===== src/rtl/pacman_pkg.sv =====
// Shared definitions for the Pac-Man / ghost grid-movement controllers:
// direction encoding, default maze size and step-controller state encoding.
package pacman_pkg;

    localparam int GRID_W_DEF = 32;
    localparam int GRID_H_DEF = 24;

    typedef logic [1:0] dir_t;

    localparam dir_t DIR_UP    = 2'b00;
    localparam dir_t DIR_RIGHT = 2'b01;
    localparam dir_t DIR_DOWN  = 2'b10;
    localparam dir_t DIR_LEFT  = 2'b11;

    typedef enum logic [2:0] {
        ST_IDLE      = 3'd0,
        ST_PROBE_NEW = 3'd1,
        ST_CHECK_NEW = 3'd2,
        ST_PROBE_CUR = 3'd3,
        ST_CHECK_CUR = 3'd4
    } step_state_e;

endpackage


===== src/rtl/grid_neighbour.sv =====
// Combinational neighbour cell of (x, y) one step in dir, wrapping at the
// maze edges so the side tunnels connect.
module grid_neighbour
    import pacman_pkg::*;
#(
    parameter int GRID_W = GRID_W_DEF,
    parameter int GRID_H = GRID_H_DEF,
    parameter int XW     = 5,
    parameter int YW     = 5
) (
    input  logic [XW-1:0] x,
    input  logic [YW-1:0] y,
    input  dir_t          dir,
    output logic [XW-1:0] nx,
    output logic [YW-1:0] ny
);

    // Compare against the edge before stepping so nothing leaves XW/YW bits.
    always_comb begin
        nx = x;
        ny = y;
        case (dir)
            DIR_UP:    ny = (y == YW'(0)) ? YW'(GRID_H - 1) : y - YW'(1);
            DIR_DOWN:  ny = (y == YW'(GRID_H - 1)) ? YW'(0) : y + YW'(1);
            DIR_LEFT:  nx = (x == XW'(0)) ? XW'(GRID_W - 1) : x - XW'(1);
            default:   nx = (x == XW'(GRID_W - 1)) ? XW'(0) : x + XW'(1);
        endcase
    end

endmodule


===== src/rtl/pacman_step_ctrl.sv =====
// Pac-Man step controller: one grid step per rising edge of the game tick,
// trying the requested turn first and falling back to the current heading.
module pacman_step_ctrl
    import pacman_pkg::*;
#(
    parameter int GRID_W  = GRID_W_DEF,
    parameter int GRID_H  = GRID_H_DEF,
    parameter int XW      = 5,
    parameter int YW      = 5,
    parameter int START_X = 1,
    parameter int START_Y = 1
) (
    input  logic          clk,
    input  logic          rst,
    input  logic          tick_clk,
    input  logic          en,
    input  logic [1:0]    dir_req,
    input  logic          dir_req_valid,
    output logic [XW-1:0] maze_x,
    output logic [YW-1:0] maze_y,
    input  logic          maze_wall,
    output logic [XW-1:0] pos_x,
    output logic [YW-1:0] pos_y,
    output logic [1:0]    dir,
    output logic          moving,
    output logic          step_done
);

    step_state_e   state_q, state_d;
    logic          tick_d_q;
    logic          tick_edge;
    dir_t          dir_q, dir_d;
    dir_t          pending_q, pending_d;
    dir_t          try_dir_q, try_dir_d;
    logic [XW-1:0] pos_x_q, pos_x_d;
    logic [YW-1:0] pos_y_q, pos_y_d;
    logic          moving_q, moving_d;
    logic          step_done_q, step_done_d;
    dir_t          probe_dir;
    logic [XW-1:0] nb_x;
    logic [YW-1:0] nb_y;

    assign tick_edge = tick_clk & ~tick_d_q;

    // The neighbour in probe_dir is both the ROM address during PROBE_* and
    // the candidate position during CHECK_*; pos and dir are stable between.
    grid_neighbour #(
        .GRID_W (GRID_W),
        .GRID_H (GRID_H),
        .XW     (XW),
        .YW     (YW)
    ) u_nb (
        .x   (pos_x_q),
        .y   (pos_y_q),
        .dir (probe_dir),
        .nx  (nb_x),
        .ny  (nb_y)
    );

    always_ff @(posedge clk) begin
        if (!rst) begin
            state_q <= ST_IDLE;
        end else begin
            state_q <= state_d;
        end
    end

    always_comb begin
        state_d = state_q;
        case (state_q)
            ST_IDLE:      if (tick_edge && en) state_d = ST_PROBE_NEW;
            ST_PROBE_NEW: state_d = ST_CHECK_NEW;
            ST_CHECK_NEW: state_d = (!maze_wall || try_dir_q == dir_q) ? ST_IDLE : ST_PROBE_CUR;
            ST_PROBE_CUR: state_d = ST_CHECK_CUR;
            ST_CHECK_CUR: state_d = ST_IDLE;
            default:      state_d = ST_IDLE;
        endcase
    end

    always_comb begin
        probe_dir = try_dir_q;
        maze_x    = nb_x;
        maze_y    = nb_y;
        case (state_q)
            ST_PROBE_CUR, ST_CHECK_CUR: probe_dir = dir_q;
            ST_IDLE: begin
                maze_x = pos_x_q;
                maze_y = pos_y_q;
            end
            default: probe_dir = try_dir_q;
        endcase
    end

    always_comb begin
        dir_d       = dir_q;
        pending_d   = pending_q;
        try_dir_d   = try_dir_q;
        pos_x_d     = pos_x_q;
        pos_y_d     = pos_y_q;
        moving_d    = moving_q;
        step_done_d = 1'b0;

        if (dir_req_valid) pending_d = dir_req;

        case (state_q)
            ST_IDLE: begin
                // A request arriving on the edge cycle applies to this tick.
                if (tick_edge && en) try_dir_d = dir_req_valid ? dir_req : pending_q;
            end
            ST_CHECK_NEW: begin
                if (!maze_wall) begin
                    pos_x_d     = nb_x;
                    pos_y_d     = nb_y;
                    dir_d       = try_dir_q;
                    moving_d    = 1'b1;
                    step_done_d = 1'b1;
                end else if (try_dir_q == dir_q) begin
                    moving_d = 1'b0;
                end
            end
            ST_CHECK_CUR: begin
                if (!maze_wall) begin
                    pos_x_d     = nb_x;
                    pos_y_d     = nb_y;
                    moving_d    = 1'b1;
                    step_done_d = 1'b1;
                end else begin
                    moving_d = 1'b0;
                end
            end
            default: ;
        endcase
    end

    always_ff @(posedge clk) begin
        if (!rst) begin
            tick_d_q    <= 1'b0;
            dir_q       <= DIR_RIGHT;
            pending_q   <= DIR_RIGHT;
            try_dir_q   <= DIR_RIGHT;
            pos_x_q     <= XW'(START_X);
            pos_y_q     <= YW'(START_Y);
            moving_q    <= 1'b0;
            step_done_q <= 1'b0;
        end else begin
            tick_d_q    <= tick_clk;
            dir_q       <= dir_d;
            pending_q   <= pending_d;
            try_dir_q   <= try_dir_d;
            pos_x_q     <= pos_x_d;
            pos_y_q     <= pos_y_d;
            moving_q    <= moving_d;
            step_done_q <= step_done_d;
        end
    end

    assign pos_x     = pos_x_q;
    assign pos_y     = pos_y_q;
    assign dir       = dir_q;
    assign moving    = moving_q;
    assign step_done = step_done_q;

endmodule


===== config.mk =====
export PLATFORM = asap7
export DESIGN_NAME = pacman_step_ctrl
export DESIGN_NICKNAME = d
export VERILOG_FILES = /design/src/rtl/pacman_pkg.sv /design/src/rtl/grid_neighbour.sv /design/src/rtl/pacman_step_ctrl.sv
export SDC_FILE = /design/constraint.sdc
export NUM_CORES = 1
export LEC_CHECK = 0
export ABC_AREA = 1
export BUFFER_PORTS_ARGS = -buffer_cell BUFx2_ASAP7_75t_R
export CAP_MARGIN = 20
export CORE_ASPECT_RATIO = 0.5
export CORE_MARGIN = 2.5
export CORE_UTILIZATION = 60
export CORNER = TC
export CTS_CLUSTER_DIAMETER = 30
export DETAILED_ROUTE_END_ITERATION = 10
export HOLD_SLACK_MARGIN = 8.0
export MAX_ROUTING_LAYER = M5
export PLACE_DENSITY = 0.85
export REMOVE_ABC_BUFFERS = 1
export SLEW_MARGIN = 20
export SYNTH_ARGS = -nofsm -noshare
export SYNTH_HDL_FRONTEND = slang
export SYNTH_SLANG_ARGS = --single-unit

===== constraint.sdc =====
# times in ps, capacitances in fF
create_clock -name clk -period 537 [get_ports clk]
set_input_delay 0 -clock clk [delete_from_list [all_inputs] [get_ports clk]]
set_output_delay 0 -clock clk [all_outputs]
set_load 0.5 [all_outputs]

; ---- Yosys cells after proc, flatten, opt, wreduce, memory -nomap -nowiden
; Cells that the tools add are included.
[totals]
ff_bits = 22
wordCells = 60
[op_classes]
n_addsub = 4
eq_ne = 11
n_mux = 17
n_bitwise = 3
reduce_logical = 16
[op_table]
columns = operator, count
row1 = $mux 5, 6
row2 = $pmux 5 s2, 2
row3 = $pmux 3 s4, 1
row4 = $add 5x1->5 const B, 2
row5 = $eq 5x5->1 const B, 2
row6 = $logic_not 5->1, 2
row7 = $reduce_and 2->1, 5
row8 = $sub 5x1->5 const B, 2
row9 = $eq 3x2->1 const B, 2
row10 = $mux 2, 3
row11 = $reduce_or 2->1, 3
row12 = $eq 2x2->1 const B, 2
row13 = $eq 3x1->1 const B, 1
row14 = $eq 3x3->1 const B, 1
row15 = $logic_not 3->1, 1
row16 = $mux 1, 3
row17 = $mux 3, 1
row18 = $ne 3x3->1 const B, 1
row19 = $eq 2x2->1, 1
row20 = $logic_not 2->1, 1
row21 = $ne 2x2->1 const B, 1
row22 = $not 1->1, 2
row23 = $pmux 1 s2, 1
row24 = $reduce_bool 2->1, 1
row25 = 4 further kinds, 4

; ---- Logic depth before layout (Yosys ltp)
; Gate-level depths: netlist (run 1).
[depth]
word_depth = 7
mapped_depth = 10
ltp_nobuf = 9

; ---- Hierarchy
; A second synthesis (run 1) with hierarchy kept.
[unflattened]
cells_unflattened = 208
hier_area_um2 = 24.538
[by_module_without_submodules]
columns = mod, instances, cells_each, area_each_um2, seq_area_each_um2
row1 = pacman_step_ctrl, 1, 152, 17.977, 6.415
row2 = grid_neighbour, 1, 56, 6.561, 0.000

; ---- Worst setup path before layout (run 1)
; OpenSTA, ideal clock, no wires.
[synth_timing]
path_kind = register to register
from = register state_q[2]
to = register pos_x_q[1] (netlist: pos_x[1])
setup_ps = 21.0
arrival_ps = 246.8
setup_slack_ps = 269.2
stages_incl_launch_ff = 9
period_less_slack_ps = 267.8
cell_sequence = DFFHQNx1 > INVx2 > NAND3x2 > AO21x2 > NAND2x2 > INVx4 > NAND3x1 > OAI21x1 > AOI21x1
[synth_via]
elab_chain_len = 6
[synth_rtl]
columns = element, line_no
row1 = from (decl), pacman_step_ctrl.sv:29  ; step_state_e state_q, state_d;
row2 = from (signal assigned), pacman_step_ctrl.sv:64  ; state_q <= state_d;
row3 = $eq 3x3->1 / $eq 3x2->1 (equally long branches), "pacman_step_ctrl.sv:84, pacman_step_ctrl.sv:105"
row4 = $reduce_or 2->1, pacman_step_ctrl.sv:84  ; case (state_q)
row5 = $mux 2, pacman_step_ctrl.sv:84
row6 = $eq 2x2->1 / $logic_not 2->1 (equally long branches), grid_neighbour.sv:22  ; case (dir)
row7 = $reduce_or 2->1 (no line), --
row8 = $pmux 5 s2, grid_neighbour.sv:22
row9 = to (signal assigned), pacman_step_ctrl.sv:141  ; pos_x_q <= XW'(START_X);
row10 = to (signal assigned), pacman_step_ctrl.sv:150  ; pos_x_q <= pos_x_d;
row11 = to (decl), pacman_step_ctrl.sv:35  ; logic [XW-1:0] pos_x_q, pos_x_d;
; Parallel ways exist; a longest one is shown, timed or not.
; A chain may end at the register's enable or synchronous reset.

; ---- Worst setup path after layout (run 1)
[layout_timing]
from = register state_q[0]
to = output maze_y[2]
[layout_via]
elab_chain_len = 6
[layout_rtl]
columns = element, line_no
row1 = $eq 3x3->1 / $eq 3x2->1 (equally long branches), pacman_step_ctrl.sv:84
row2 = $reduce_or 2->1, pacman_step_ctrl.sv:84
row3 = $mux 2, pacman_step_ctrl.sv:84
row4 = $eq 2x2->1 / $logic_not 2->1 (equally long branches), grid_neighbour.sv:22
row5 = $pmux 5 s2, grid_neighbour.sv:22
row6 = $mux 5 *, pacman_step_ctrl.sv:84
row7 = to (decl), pacman_step_ctrl.sv:20  ; output logic [YW-1:0] maze_y,
; Mark *: on every way between the ends. The rest lies on a longest branch, timed or not.

==> reports/summary.md, run 1 <==
The flow ran to the end, and the final reports show no timing, DRC or antenna violations. The logs give 2 for the number of detailed-route iterations in the first pass and 136 sq um for the die area. In the synthesized netlist, the cells that appear most often are AOI21x1_ASAP7_75t_R, INVx1_ASAP7_75t_R, DFFHQNx1_ASAP7_75t_R.

The die is 14.2 um wide. Summed over all layers, the routed wires come to 496 um. The prevailing post-synth register cell is DFFHQNx1_ASAP7_75t_R.

Top-area cell type share of the netlist area: 0.255. The clock passes through at most 2 buffers. The critical-path maximum fanout works out to 11. Detailed placement finished with a half-perimeter wire length of 397 um.

After the first detailed-routing iteration, the DRC count stood at 32. The layer flagged by global routing as most heavily used is M2. In this run the core area contains 16 standard-cell rows. For the number of antenna-violating nets in the routed design, the log shows 0. The area growth from synthesis to layout is 16.0%. The M4 usage in global routing was 0.0226. The repair_antennas step left the layout with diodes totalling 0. Summing all multi-input logic gate instances after layout gives 16.8 sq um. Clock latency on the worst-skew pair, taken at its later pin, is 48 ps.

The placement-stage cell area is 27.7 sq um, and the gate count after technology mapping is 207. The distinct cell type count of the synthesized netlist is 25. The kind of launch point of the worst setup path is a register. TritonCTS built the clock tree. The proportion of register bits with asynchronous set or reset after synthesis was 0. After detailed routing, the number of vias per cell comes to 6.43. Path type of the worst min-delay path: input pin to register. In this run the standard cell core region covers 39.2 sq um.

Entering global routing, the biggest net connects 16 pins. By startpoint and endpoint, the worst setup path is classified as register to output port. The total area of sequential cells came out at 6.42 sq um. Buffers inserted during clock tree synthesis total 3. The share of final-layout standard cells stronger than drive strength 1 is 0.394. The initial core utilization is 0.642. The number of port buffers was 31. The number of cells after detailed placement came out at 263. AOI21x1_ASAP7_75t_R is the most common cell in the netlist. The total count of max-transition violations in the final report was 0.

The hold violation total from the final report came out at 0. Proportion of synthesized chip area in sequential cells: 0.255. A synthesized cell averages 0.122 sq um. Measured in cells, the most critical reg-to-reg path has a length of 7. Clock-pin slew was measured on the worst setup and hold paths at 38 ps. After detailed routing, the average wire length per cell comes to 1.75 um. The max-capacitance violation count is 0.

The worst max-slew margin expressed relative to the limit was 0.562; the post-synth design cell area was 25.2 sq um. The post-route fraction of the period consumed by the critical path was 0.752; the maximum ir drop on the vdd rail was 1470 uV. In this run the post-CTS setup repair buffer count came out at 0. The number of synthesis warnings was 1; the number of cells on the worst hold path was 5. The H-tree depth was 1. The run gives 283 as the non-filler instance count after layout. Setup repair after global routing left no endpoint under its margin. The total overflow left after global routing is 0. Ranked by total cell area, the synthesized netlist is headed by DFFHQNx1_ASAP7_75t_R, AOI21x1_ASAP7_75t_R, OAI21x1_ASAP7_75t_R, NOR2x1_ASAP7_75t_R, NAND3x1_ASAP7_75t_R. The tree is rooted in a BUFx2_ASAP7_75t_R.

The run gives 0 ps as the total negative slack. The tools report the filler cell count as 205. Data on the critical path is required at its endpoint by 537 ps.

The via count of the first global-routing pass is 1763, and the ratio of total power to cell area is 4600 nW/um^2. The clock net in this run drives a total of 22 sinks. At the pin with the least slew margin, the transition time is 140 ps.

After routing the design area is 29.2 sq um. DFFHQNx1_ASAP7_75t_R takes more of the synthesized area than any other cell. The number of synthesized register bits is 22. STA puts the critical path data arrival time at 404 ps.

Timing would allow up to 2480 MHz. At the end of routability-driven placement, the weighted congestion stood at 0.577. On the final layout, the worst clock skew is 3.11 ps. The number of buffers inserted for hold repair after clock tree synthesis is 16, and the die outline height is 9.58 um.

The first global-routing pass estimated 827 um of wire. The logs give 0.101 for the M2 track demand over resource in global routing and 0.0938 for the fraction of M3 tracks used by global routing. The net count of the finished layout is 260.

During I/O placement, the number of pins put on the boundary was 32. STA classifies the critical path endpoint as an output port. For the all-layer global routing usage, the log shows 0.0607.

In this run the static leakage power is 0.0278 uW. Post-CTS repair changed the size of 0 cells. For the number of DRC violations after detailed routing, the log shows 0. For the finished layout, the period the worst path requires is 404 ps. Setup violations remaining at the end of the flow were counted as 0. The routed layout has 1821 vias.
==> worst paths after layout <==
kind	start	end	slack, ps
worst max-delay path	state_q[0]$_SDFFE_PN0P_	maze_y[2]	133
worst min-delay path	rst	pos_y[0]$_SDFFE_PN1P_	14
worst max register to register	state_q[0]$_SDFFE_PN0P_	pos_y[1]$_SDFFE_PN0P_	170
worst min register to register	moving$_SDFFE_PN0P_	moving$_SDFFE_PN0P_	67
==> registers in the layout, summed over array words and instances (netlist names) <==
name / cells
dir: 2
moving: 1
pending_q: 2
pos_x: 5
pos_y: 5
state_q: 3
step_done: 1
tick_d_q: 1
try_dir_q: 2
==> report_power, final <==
part / leakage, uW / internal (uW) / switching [uW]
clock network: 0.000341 / 9.17 / 14.9
registers: 0.00484 / 52.3 / 4.15
logic: 0.0226 / 24.9 / 28.7
total: 0.0278 / 86.3 / 47.8
==> layout make-up <==
type,instances,share of cell area
well taps,32,0.0320
flip-flops and latches,22,0.220
multi-input cells,150,0.575
clock buffers,4,0.0115
repair buffers,47,0.117
inverters,28,0.0445
==> critical path, cell delays in order (launching register included) <==
cell and delay (ps):
DFFHQNx1_ASAP7_75t_R 93, NAND2x2_ASAP7_75t_R 32, NOR2x1_ASAP7_75t_R 25, OAI21x1_ASAP7_75t_R 27
NAND2x1_ASAP7_75t_R 50, NAND2x1_ASAP7_75t_R 48, INVx1_ASAP7_75t_R 18, OAI21x1_ASAP7_75t_R 21
AOI21x1_ASAP7_75t_R 12, BUFx2_ASAP7_75t_R 23
==> routing by layer <==
layer,up-vias,routed length [um]
M7,-,0
M6,0,0
M5,0,14
M4,22,54
M1,757,-
M3,91,239
M2,951,187
==> stage by stage <==
step                hold slack (ps)   util  total power [uW]  setup slack, ps
CTS                            15.0  0.744               135              134
global route                   15.4  0.744               139              116
floorplan                     -3.92      -              97.4              202
detailed placement             27.4  0.706               111              175
finish                         14.2  0.744               134              133
global placement               27.2  0.706               110              181
==> logic make-up (layout without fill, tap and decap cells) <==
group,Yosys count,count (layout),share of synthesized area
AND/OR/NAND/NOR,70,70,0.297
AO/OA/AOI/OAI,69,69,0.298
buffers and inverters,35,79,0.0783
flip-flops,22,22,0.255
XOR/XNOR,11,11,0.0713
==> cell usage in the layout (no fill, tap or decap), drive strengths merged <==
cell type | netlist | layout
NOR2 | 19 | 19
NAND3 | 10 | 10
OA21 | 11 | 11
DFFHQN | 22 | 22
NOR3 | 2 | 2
INV | 28 | 28
AND3 | 2 | 2
NAND2 | 21 | 21
AND2 | 14 | 14
BUF | 7 | 51
AOI21 | 26 | 26
XOR2 | 11 | 11
OR3 | 2 | 2
AO21 | 14 | 14
OAI21 | 15 | 15
OA211 | 3 | 3
Note: power is estimated with default switching activity, not from simulation.
==> run 2: changes to the inputs <==
Settings changed: ABC_AREA 1 to 0, CORE_UTILIZATION 60 to 51, PLACE_DENSITY 0.85 to 0.78.
Clock period 537 ps to 370 ps, I/O delays scaled along.
==> run 2 against run 1 <==
Compared with the run above:
- routed wire length rose by 1.4%
- global-route usage shrank 0.76 points
- first-iteration DRC count is 22% higher
- synthesized cell count decreased by 8.7%
- highest routed layer unchanged
==> reports/summary.md, run 2 <==
The time the final worst path needs with I/O delays and setup was 364 ps; the total power after layout was 134 uW. All-layer global routing usage: 0.0531. For the worst max-slew margin expressed relative to the limit, the log shows 0.784. The post-synth design cell area came out at 23.3 sq um. In this run the static leakage power is 0.0321 uW. In this run the power density over the cells is 4690 nW/um^2. Derived from the worst setup path, the maximum achievable clock frequency is 2740 MHz. STA puts the critical path data arrival time at 364 ps. The clock latency on the worst-skew pair was 50 ps; the number of antenna repair diodes was 0. Setup violations remaining at the end of the flow were counted as 0. TritonCTS built the clock tree. Placed wire-length estimate after detailed placement: 371 um.

A synthesized cell averages 0.124 sq um. From synthesis to final layout, the design area changed by 22.5%. The top cell types in the final layout, fill and taps aside, are BUFx2_ASAP7_75t_R, INVx1_ASAP7_75t_R, DFFHQNx1_ASAP7_75t_R, AND3x1_ASAP7_75t_R, AND2x2_ASAP7_75t_R. The tools report the die area as 143 sq um. The number of antenna-violating nets in the routed design was 0; the critical path's largest stage delay was 74 ps. The number of detailed-route iterations in the first pass is 2. Total count of max-transition violations in the final report: 0.

The M2 wire length is 184 um. The commonest cells after synthesis are DFFHQNx1_ASAP7_75t_R, AND3x1_ASAP7_75t_R, INVx1_ASAP7_75t_R. The area of the core is 41.1 sq um, and the die outline height is 9.78 um. The proportion of register bits with asynchronous set or reset after synthesis came out at 0. The tree is rooted in a BUFx2_ASAP7_75t_R.

The launch point of the worst path is state_q[1]$_SDFFE_PN0P_. The area used by multi-input combinational logic was 15.0 sq um. At the end of routability-driven placement, the weighted congestion stood at 0.580. The tool flagged a number of max-cap violations equal to 0. Summing all flip-flop and latch instances after layout gives 6.44 sq um. The worst hold path begins at tick_clk.

The switching power is 38.0 uW. After floorplanning, the core was divided into 16 placement rows. The clock edge transition at the registers on the reported setup and hold paths came out at 43 ps. The via count of the first global-routing pass was 1704.

The slowest stage of the critical path belongs to the cell DFFHQNx2_ASAP7_75t_R. The routed layout has 1805 vias. The setup path with the least slack is of type register to output port.

TritonCTS created 3 clock buffers. The routed design has 503 um of wire. The depth of the worst register-to-register path is 8, and the sequential group share of total power is 0.544.

The first-pass GRT wire length came out at 774 um. The part of the power in combinational logic came out at 0.206. The worst clock skew on the final layout was 4.70 ps; the share of final-layout standard cells stronger than drive strength 1 was 0.555.

The path type of the worst min-delay path is input pin to register. The tree built by TritonCTS fans out to 22 sinks. Wire segments on M4 add up to 59 um in the final route. The detailed router finished its first iteration with 39 violations. Leaving out fill and tap cells, the most frequent cell in the layout is BUFx2_ASAP7_75t_R.

Capture point of the worst reg-to-reg path: pos_y[1]$_SDFFE_PN0P_. The number of synthesis warnings came out at 1. The run gives 0.569 as the initial core utilization.

The cell family contributing the most delay on the critical path is simple AND/OR/NAND/NOR gates. Traced cell by cell, the critical path runs through BUFx6f, AND2x2, OR3x1, AND3x4, BUFx3, AO31x2, AO221x1, OA21x2, BUFx2. The total number of cells along the worst setup path works out to 9.

Synthesis handed over a netlist of 189 instances. Setup repair after global routing could not meet its margin everywhere. At the end of the flow, the number of nets in the layout was 256.

The proportion of synthesized chip area in sequential cells is 0.275. The run gives 1 as the H-tree depth. The run finished with clean final reports. Register-to-register setup slack: 59 ps. The post-route fraction of the period consumed by the critical path is 0.985. The tools report the largest buffer count on any clock path as 2. The number of port buffers was 31.

The endpoint class of the critical path was an output port. For the pin with the worst max-slew slack, the measured transition is 69.2 ps. The netlist uses 31 different library cells. Critical path endpoint: maze_y[4]. The die width was 14.6 um. The filler cell count is 226, and the number of DRC violations after detailed routing is 0. The synthesized design contains 22 register bits.

Among all cell types in the netlist, the one instantiated most often is DFFHQNx1_ASAP7_75t_R. The run gives 20 as the pin count of the biggest net entering global routing. Internal power comes to 96.2 uW.

Fraction of power consumed by the clock network: 0.250. The largest total area in the synthesized netlist belongs to DFFHQNx1_ASAP7_75t_R. For the hold violation total from the final report, the log shows 0. At the placement stage, the worst setup path has a slack of 31.5 ps.

The most used flip-flop cell after synthesis is DFFHQNx1_ASAP7_75t_R. Sorting the synthesized cells by area gives the leading types as DFFHQNx1_ASAP7_75t_R, AND3x1_ASAP7_75t_R, XNOR2x2_ASAP7_75t_R, AND2x2_ASAP7_75t_R, OA21x2_ASAP7_75t_R. For the worst setup slack after layout, the log shows 5.56 ps. The top-area cell type share of the netlist area was 0.275; the buffering stage count on the worst path with inverters included was 3. Number of vias per cell: 6.47. In the detailed route, the total length drawn on M3 is 253 um. Across the VDD grid, the largest voltage drop is 1550 uV.

The critical path data required time was 370 ps; the fraction of power spent switching nets was 0.283. In this run the critical register-to-register path is launched from state_q[2]$_SDFFE_PN0P_. The total overflow left after global routing is 0.

The mean routed wirelength per cell was 1.80 um. The kind of launch point of the worst setup path was a register. 32 I/O pins were placed.

The critical-path maximum fanout was 5.
[run 2: cell count changes after synthesis, moves of 4 or more]
cell	before	now
NAND3x1_ASAP7_75t_R	9	0
NAND2x2_ASAP7_75t_R	5	0
INVx1_ASAP7_75t_R	25	20
OAI21x1_ASAP7_75t_R	15	3
OR3x1_ASAP7_75t_R	2	6
AND3x1_ASAP7_75t_R	2	20
AO21x1_ASAP7_75t_R	13	7
AOI21x1_ASAP7_75t_R	26	5
NAND2x1_ASAP7_75t_R	16	10
XOR2x2_ASAP7_75t_R	9	3
OA211x2_ASAP7_75t_R	3	10
NOR2x1_ASAP7_75t_R	18	8
XNOR2x2_ASAP7_75t_R	0	10
[run 2: power by group through the flow]
stage               clock (uW)  combinational, uW  sequential, uW
floorplan                    0               15.4            76.4
global placement             0               20.9            76.6
detailed placement           0               21.2            76.7
CTS                       34.4               25.9            73.1
global route              35.7               28.9            73.2
finish                    33.5               27.6            73.1
[run 2: cell families (layout without fill, tap and decap cells)]
family                 after synthesis  after routing  synth area share
buffers and inverters               31             89            0.0849
XOR/XNOR                            16             16             0.112
AND/OR/NAND/NOR                     74             74             0.296
flip-flops                          22             22             0.275
AO/OA/AOI/OAI                       46             46             0.232
[run 2: worst min-delay path by stage]
stage	end	slack (ps)	cells after the start
final	tick_d_q$_SDFF_PN0_	14	5
after global routing	tick_d_q$_SDFF_PN0_	12	5
after CTS	tick_d_q$_SDFF_PN0_	12	5
after detailed placement	tick_d_q$_SDFF_PN0_	26	2
after global placement	tick_d_q$_SDFF_PN0_	25	2
after floorplan	dir[0]$_SDFFE_PN1P_	-6	1
[run 2: per-stage QoR]
stage | hold slack (ps) | TNS [ps] | std cells | util | instance area (sq um)
global route | 12.5 | -3.26 | 279 | 0.697 | 28.6
global placement | 25.3 | 0 | 243 | 0.624 | 25.6
floorplan | -5.72 | 0 | 178 | - | 22.2
CTS | 12.3 | -1.89 | 270 | 0.677 | 27.8
detailed placement | 25.7 | 0 | 243 | 0.624 | 25.6
finish | 13.8 | 0 | 279 | 0.697 | 28.6
[run 2: worst reg2reg max path, stage by stage (launching register included)]
cell                  delay (ps)
DFFHQNx1_ASAP7_75t_R          72
BUFx3_ASAP7_75t_R             28
BUFx3_ASAP7_75t_R             18
BUFx3_ASAP7_75t_R             22
XOR2x2_ASAP7_75t_R            37
AND3x1_ASAP7_75t_R            42
AND2x2_ASAP7_75t_R            35
AND3x1_ASAP7_75t_R            26
OA21x2_ASAP7_75t_R            21
[run 2: cell type report]
class	count	share of cell area
clock buffers	3	0.00765
clock inverters	1	0.00255
flip-flops and latches	22	0.225
inverters	20	0.0306
repair buffers	65	0.178
well taps	32	0.0326
multi-input cells	136	0.523
[run 2: repair_timing]
item,CTS,global route
hold buffers,17,0
gates resized for setup,4,1
setup endpoints to repair,8,5
setup buffers,6,9
hold endpoints to repair,20,0
pin swaps,1,10
[run 2: per-layer routing]
layer	share of wire	up-vias	track usage
M6	0	0	-
M2	0.37	931	0.0843
M5	0.012	0	0.00254
M4	0.12	21	0.0215
M3	0.50	97	0.0877
M7	0	-	-
M1	-	756	-
